--- src/rtl/shared_mem_arbiter_pkg.sv ---
// Shared types and constants for the shared memory data-port arbiter.
//   owner_e             : owner of the read that is in flight in the memory
//   STORE_WORD/NONE     : store-control codes driven for secondary accesses
//   WEN_WORD/NONE       : byte-enable patterns driven for secondary accesses
//   DEFAULT_BASE_OFFSET : default offset removed from every granted address
package shared_mem_arb_pkg;

  typedef enum logic [1:0] {
    OWN_NONE,
    OWN_CPU,
    OWN_RAS,
    OWN_DMA
  } owner_e;

  localparam logic [2:0] STORE_WORD = 3'b100;
  localparam logic [2:0] STORE_NONE = 3'b000;

  localparam logic [3:0] WEN_WORD = 4'b1111;
  localparam logic [3:0] WEN_NONE = 4'b0000;

  localparam logic [31:0] DEFAULT_BASE_OFFSET = 32'h0000_2000;

endpackage

--- src/rtl/shared_mem_arbiter_rr2.sv ---
// arb_rr2: two-way round-robin picker.
//   clk, rst : clock, synchronous active-high reset
//   req      : request vector, bit 0 = first requester, bit 1 = second
//   advance  : a grant from this picker was consumed this cycle
//   gnt      : one-hot pick (zero when nobody requests)
// The pointer names the requester that wins a tie. After a consumed grant
// it moves to the requester that was not granted. Reset points at bit 0.
module arb_rr2 (
  input  logic       clk,
  input  logic       rst,
  input  logic [1:0] req,
  input  logic       advance,
  output logic [1:0] gnt
);

  logic ptr_q;
  logic ptr_d;

  always_comb begin
    gnt = req;
    if (req == 2'b11) begin
      gnt = ptr_q ? 2'b10 : 2'b01;
    end
  end

  always_comb begin
    ptr_d = ptr_q;
    if (advance && (gnt != 2'b00)) begin
      // Bit 0 granted -> bit 1 wins the next tie, and vice versa.
      ptr_d = gnt[0];
    end
  end

  always_ff @(posedge clk) begin
    if (rst) begin
      ptr_q <= 1'b0;
    end else begin
      ptr_q <= ptr_d;
    end
  end

endmodule

--- src/rtl/shared_mem_arbiter.sv ---
// shared_mem_arbiter: arbitrates the single data port of the shared
// instruction/data memory between the CPU load/store path (priority), the
// RAS spill/fill engine and the UART/SPI DMA engine (round-robin between
// the two secondaries in CPU-idle cycles).
//   cpu_*  : CPU strobes, address, write data/enables/store control; read
//            data; cpu_hold stalls the CPU for one forced secondary grant
//   ras_*  : RAS request (rd/wr), address, write data; gnt pulse, rvalid,
//            read data (held between valid pulses)
//   dma_*  : same as RAS, for the DMA engine
//   mem_*  : memory port; mem_addr = granted address - BASE_OFFSET
//            (mod 2^AW); mem_dout arrives one cycle after the access
// Build option: define SHARED_MEM_STARVE_GUARD_EN to include the starvation
// counter and the forced grant that stalls the CPU via cpu_hold. Without it
// cpu_hold is tied low and secondaries wait for CPU-idle cycles.
module shared_mem_arbiter
  import shared_mem_arb_pkg::*;
#(
  parameter int unsigned     AW           = 32,
  parameter int unsigned     DW           = 32,
  parameter logic [AW-1:0]   BASE_OFFSET  = AW'(DEFAULT_BASE_OFFSET),
  parameter int unsigned     STARVE_LIMIT = 8
) (
  input  logic          clk,
  input  logic          rst,
  // CPU
  input  logic          cpu_rd,
  input  logic          cpu_wr,
  input  logic [AW-1:0] cpu_addr,
  input  logic [DW-1:0] cpu_din,
  input  logic [3:0]    cpu_wen,
  input  logic [2:0]    cpu_strctrl,
  output logic [DW-1:0] cpu_dout,
  output logic          cpu_hold,
  // RAS spill/fill engine
  input  logic          ras_req_rd,
  input  logic          ras_req_wr,
  input  logic [AW-1:0] ras_addr,
  input  logic [DW-1:0] ras_din,
  output logic          ras_gnt,
  output logic          ras_rvalid,
  output logic [DW-1:0] ras_dout,
  // DMA engine
  input  logic          dma_req_rd,
  input  logic          dma_req_wr,
  input  logic [AW-1:0] dma_addr,
  input  logic [DW-1:0] dma_din,
  output logic          dma_gnt,
  output logic          dma_rvalid,
  output logic [DW-1:0] dma_dout,
  // Memory port
  output logic          mem_en,
  output logic [3:0]    mem_wen,
  output logic [2:0]    mem_strctrl,
  output logic [AW-1:0] mem_addr,
  output logic [DW-1:0] mem_din,
  input  logic [DW-1:0] mem_dout
);

  if ((STARVE_LIMIT < 1) || (STARVE_LIMIT > 255)) begin : g_bad_starve_limit
    $error("shared_mem_arbiter: STARVE_LIMIT must be in 1..255");
  end

  logic       cpu_req;
  logic       ras_req;
  logic       dma_req;
  logic       sec_pending;
  logic       force_grant;
  logic       cpu_grant;
  logic       sec_grant;
  logic       ras_grant;
  logic       dma_grant;
  logic [1:0] rr_gnt;

  owner_e        owner_q;
  owner_e        owner_d;
  logic [DW-1:0] ras_data_q;
  logic [DW-1:0] dma_data_q;

  assign cpu_req     = cpu_rd | cpu_wr;
  assign ras_req     = ras_req_rd | ras_req_wr;
  assign dma_req     = dma_req_rd | dma_req_wr;
  assign sec_pending = ras_req | dma_req;

  arb_rr2 u_rr (
    .clk     (clk),
    .rst     (rst),
    .req     ({dma_req, ras_req}),
    .advance (sec_grant),
    .gnt     (rr_gnt)
  );

`ifdef SHARED_MEM_STARVE_GUARD_EN
  localparam logic [7:0] StarveMax = 8'(STARVE_LIMIT);

  logic [7:0] starve_q;
  logic [7:0] starve_d;

  // Forcing clears the counter, so the hold can never repeat next cycle.
  assign force_grant = cpu_req & sec_pending & (starve_q == StarveMax);

  always_comb begin
    starve_d = starve_q;
    if (!sec_pending || sec_grant) begin
      starve_d = 8'd0;
    end else if (starve_q != StarveMax) begin
      starve_d = starve_q + 8'd1;
    end
  end

  always_ff @(posedge clk) begin
    if (rst) begin
      starve_q <= 8'd0;
    end else begin
      starve_q <= starve_d;
    end
  end
`else
  assign force_grant = 1'b0;
`endif

  // Nothing is granted while reset is asserted, even mid-access.
  assign cpu_grant = ~rst & cpu_req & ~force_grant;
  assign sec_grant = ~rst & sec_pending & (~cpu_req | force_grant);
  assign ras_grant = sec_grant & rr_gnt[0];
  assign dma_grant = sec_grant & rr_gnt[1];

  assign cpu_hold = ~rst & force_grant;
  assign ras_gnt  = ras_grant;
  assign dma_gnt  = dma_grant;

  // Port mux and owner of the read issued this cycle.
  always_comb begin
    mem_en      = 1'b0;
    mem_wen     = WEN_NONE;
    mem_strctrl = STORE_NONE;
    mem_addr    = '0;
    mem_din     = '0;
    owner_d     = OWN_NONE;
    if (cpu_grant) begin
      mem_en   = 1'b1;
      mem_addr = cpu_addr - BASE_OFFSET;
      mem_din  = cpu_din;
      if (cpu_wr) begin
        mem_wen     = cpu_wen;
        mem_strctrl = cpu_strctrl;
      end
      if (cpu_rd) begin
        owner_d = OWN_CPU;
      end
    end else if (ras_grant) begin
      mem_en   = 1'b1;
      mem_addr = ras_addr - BASE_OFFSET;
      mem_din  = ras_din;
      if (ras_req_wr) begin
        mem_wen     = WEN_WORD;
        mem_strctrl = STORE_WORD;
      end else begin
        owner_d = OWN_RAS;
      end
    end else if (dma_grant) begin
      mem_en   = 1'b1;
      mem_addr = dma_addr - BASE_OFFSET;
      mem_din  = dma_din;
      if (dma_req_wr) begin
        mem_wen     = WEN_WORD;
        mem_strctrl = STORE_WORD;
      end else begin
        owner_d = OWN_DMA;
      end
    end
  end

  always_ff @(posedge clk) begin
    if (rst) begin
      owner_q <= OWN_NONE;
    end else begin
      owner_q <= owner_d;
    end
  end

  // A read still in flight when reset arrives is dropped silently.
  assign ras_rvalid = ~rst & (owner_q == OWN_RAS);
  assign dma_rvalid = ~rst & (owner_q == OWN_DMA);

  always_ff @(posedge clk) begin
    if (rst) begin
      ras_data_q <= '0;
      dma_data_q <= '0;
    end else begin
      if (ras_rvalid) begin
        ras_data_q <= mem_dout;
      end
      if (dma_rvalid) begin
        dma_data_q <= mem_dout;
      end
    end
  end

  assign cpu_dout = mem_dout;
  assign ras_dout = rst ? '0 : (ras_rvalid ? mem_dout : ras_data_q);
  assign dma_dout = rst ? '0 : (dma_rvalid ? mem_dout : dma_data_q);

endmodule

--- config.mk ---
export PLATFORM = asap7
export DESIGN_NAME = shared_mem_arbiter
export DESIGN_NICKNAME = d
export VERILOG_FILES = /design/src/rtl/shared_mem_arbiter_pkg.sv /design/src/rtl/shared_mem_arbiter_rr2.sv /design/src/rtl/shared_mem_arbiter.sv
export SDC_FILE = /design/constraint.sdc
export NUM_CORES = 1
export LEC_CHECK = 0
export ABC_AREA = 1
export BUFFER_PORTS_ARGS = -buffer_cell BUFx2_ASAP7_75t_R
export CAP_MARGIN = 20
export CORE_ASPECT_RATIO = 0.7
export CORE_MARGIN = 0.5
export CORE_UTILIZATION = 45
export CORNER = BC
export CTS_CLUSTER_DIAMETER = 15
export DETAILED_ROUTE_END_ITERATION = 7
export PLACE_DENSITY = 0.9
export SLEW_MARGIN = 0
export SYNTH_ARGS = -nofsm -noshare
export SYNTH_HDL_FRONTEND = slang
export SYNTH_HIERARCHICAL = 1
export SYNTH_MINIMUM_KEEP_SIZE = 0
export SYNTH_SLANG_ARGS = --single-unit
--- constraint.sdc ---
# times in ps, capacitances in fF
create_clock -name clk -period 350 [get_ports clk]
set_input_delay 70 -clock clk [delete_from_list [all_inputs] [get_ports clk]]
set_output_delay 70 -clock clk [all_outputs]
set_load 1 [all_outputs]
==> impl_metrics.tcl <==
set metrics [dict create \
    status "finished, violations left" \
    violations "negative setup slack" \
    ys_seq_area_share_pct 24.9 \
    clock-sinks 67 \
    max_freq_mhz 2840 \
    timing.reg2reg.setup_slack_ps 161 \
    period_needed_ps 352 \
    async_flop_share_pct 0 \
    slew-limit-headroom_pct 49.3 \
    design.die.area_um2 202 \
    critical_path.slowest_cell "AND2x4" \
    worst_pin_slew_ps 162 \
    synth_cells 695 \
    design.final.nets 1293 \
    path_cells "BUFx2, NOR2x1, INVx2, NAND2x2, AND2x2, INVx1, NOR2x1, BUFx10, AND2x4, AO221x1, BUFx2" \
    finish.instance_area_um2 110 \
    vias 8149 \
    cp_max_fo 48 \
    cts_root_buffer "BUFx4" \
    post-route-util_pct 64.6 \
    finalHoldViolCount 0 \
    cts_tree "built" \
    grt_usage_pct 15.2 \
    floorplan.initialDensity_pct 46.3 \
    syn_to_final_growth_pct 39.6 \
    grt_pass1_vias 7739 \
    viasPerCell 7.15 \
    setup-violations-final 6 \
    p_per_area_mw_per_mm2 8040 \
    rows 40 \
    port_buffers 410 \
    skew_ps 3.41 \
    grt-ovfl-total 0 \
    cts_buffers 9 \
    ys_types 28 \
    yosysMostFrequentCell "NOR2x1" \
    dp.cells 1123 \
    slowest_delay_ps 29 \
    worstSkewPairLatency_ps 46 \
    ys_ff_latch 67 \
    clkTransAtPathRegs_ps 18 \
    synth_top_area_share_pct 24.9 \
    layout-drive-gt1-share_pct 56.4 \
    finalSetupTns_ps -4.60 \
    hold_path_class "input pin to flop" \
    hpwl_um 2230 \
    synthTopCellsByArea "DFFHQNx1 25%, NOR2x1 9.1%, AND2x2 8.0%" \
    coreArea_um2 170 \
    rsz0062_at_grt "false" \
    required_ps 280 \
    cp-start-kind "input pin" \
    syn-cell-area_um2 78.6 \
    post-cts-setup-buffers 0 \
    first_pass_iters 4 \
    drv_cap 0 \
    drc 0 \
    num_antenna_cells 0 \
    avgSynthCellArea_um2 0.113 \
    gp_congestion 0.631 \
    die_x_um 16.8 \
    drtAntennaViolNets 0 \
    synthFlopType "DFFHQNx1" \
    drt-total-wl_um 2630 \
    yosys.area.top_type "DFFHQNx1" \
    io-pin-count 412 \
    crit_arrival_ps 282 \
    clockBufferDepth 2 \
    die_y_um 12.1 \
    ir_worst_vdd_mv 5.41 \
    grt_pass1_wl_um 3920 \
    cellLeakagePower_nw 71.4 \
    timing.final.crit_share_pct 101 \
    final_cells 1139 \
    crit_path_end_kind "output pin" \
    grt_max_degree 71 \
    syn_nets 934 \
    fin_ws_ps -1.86 \
    ys_warn_count 33 \
    ctsHtreeMaxLevel 3 \
    place_area_um2 106 \
    yosys-top-cells-count "82 x NOR2x1, 72 x AND2x2, 72 x NAND2x1" \
    post_drt_wl_per_cell_um 2.31 \
    final_max_slew_viol_count 0 \
    setup.worst_path.class "input pin to output pin" \
    first_iter_violations 153 \
]
critical path: cells and delay by family:
kind	cells	cell delay, ps
buffers and inverters	5	75
AOI/OAI and AO/OA	1	25
and+or+nand+nor	5	81
logic make-up after synthesis:
| family | after synthesis | share of synthesized area, % |
|---|---|---|
| and+or+nand+nor | 266 | 31.4 |
| xor gates and xnor gates | 13 | 2.65 |
| AOI/OAI and AO/OA | 213 | 30.1 |
| DFF | 67 | 24.9 |
| buffers and inverters | 135 | 10.9 |
| other | 1 | 0.0557 |
cell type report:
| class | instances | area [µm²] |
|---|---|---|
| sequential | 67 | 19.5 |
| fill | 875 | 60.0 |
| inverter | 60 | 2.74 |
| tie | 1 | 0.0437 |
| clock buffer | 15 | 2.81 |
| timing repair buffer | 423 | 31.3 |
| tap | 80 | 2.33 |
| clock inverter | 1 | 0.102 |
| multi-input combinational | 492 | 50.8 |
routing by layer:
layer | part of all wire (%) | wire length (µm) | vias up | track usage, %
M1 | - | - | 3043 | -
M2 | 31 | 807 | 3965 | 31.4
M3 | 42 | 1110 | 861 | 27.2
M4 | 20 | 529 | 278 | 11.2
M5 | 6.8 | 178 | 2 | 5.68
M6 | 0.23 | 6 | 0 | 0
M7 | 0 | 0 | - | 0
registers in the layout, indices dropped and copies added (netlist names):
signal      flops
dma_data_q     32
ras_data_q     32
owner_q         2
u_rr/ptr_q      1
cells in the final DEF (no fill, tap or decap), drive strengths merged, types with 28 or more instances in the layout:
master / instances
BUF: 438
OAI21: 28
OA211: 32
INV: 61
AO21: 70
DFFHQN: 67
NAND2: 76
AND2: 72
NOR2: 89
AO221: 32
repair_timing:
| action | in CTS | in global routing |
|---|---|---|
| gates resized for setup | 0 | 7 |
| endpoints found under the setup margin | 0 | 20 |
| hold buffers | 0 | 0 |
metrics by stage:
step / worst slack, ps / hold WS [ps] / total power [mW]
finish: -1.86 / 35.3 / 0.882
global route: 0.232 / 33.7 / 0.903
CTS: 15.0 / 34.8 / 0.882
detailed placement: 15.2 / 51.3 / 0.557
global placement: 17.7 / 51.5 / 0.555
floorplan: 51.6 / 50.3 / 0.439
worst paths after layout:
kind,from,endpoint,cells past startpoint
worst max register to register,u_rr/ptr_q,owner_q[1],8
worst min register to register,u_rr/ptr_q,u_rr/ptr_q,2
worst min-delay path,cpu_rd,owner_q[0],2
worst max-delay path,dma_req_wr,mem_addr[4],11
where the power goes:
group,internal [mW],total [mW],switching (mW),leakage (nW)
Sequential,0.297,0.301,0.00325,11.0
Clock,0.222,0.334,0.111,2.68
Combinational,0.134,0.248,0.114,57.7
Total,0.654,0.882,0.228,71.4
(Power assumes the default switching activity.)
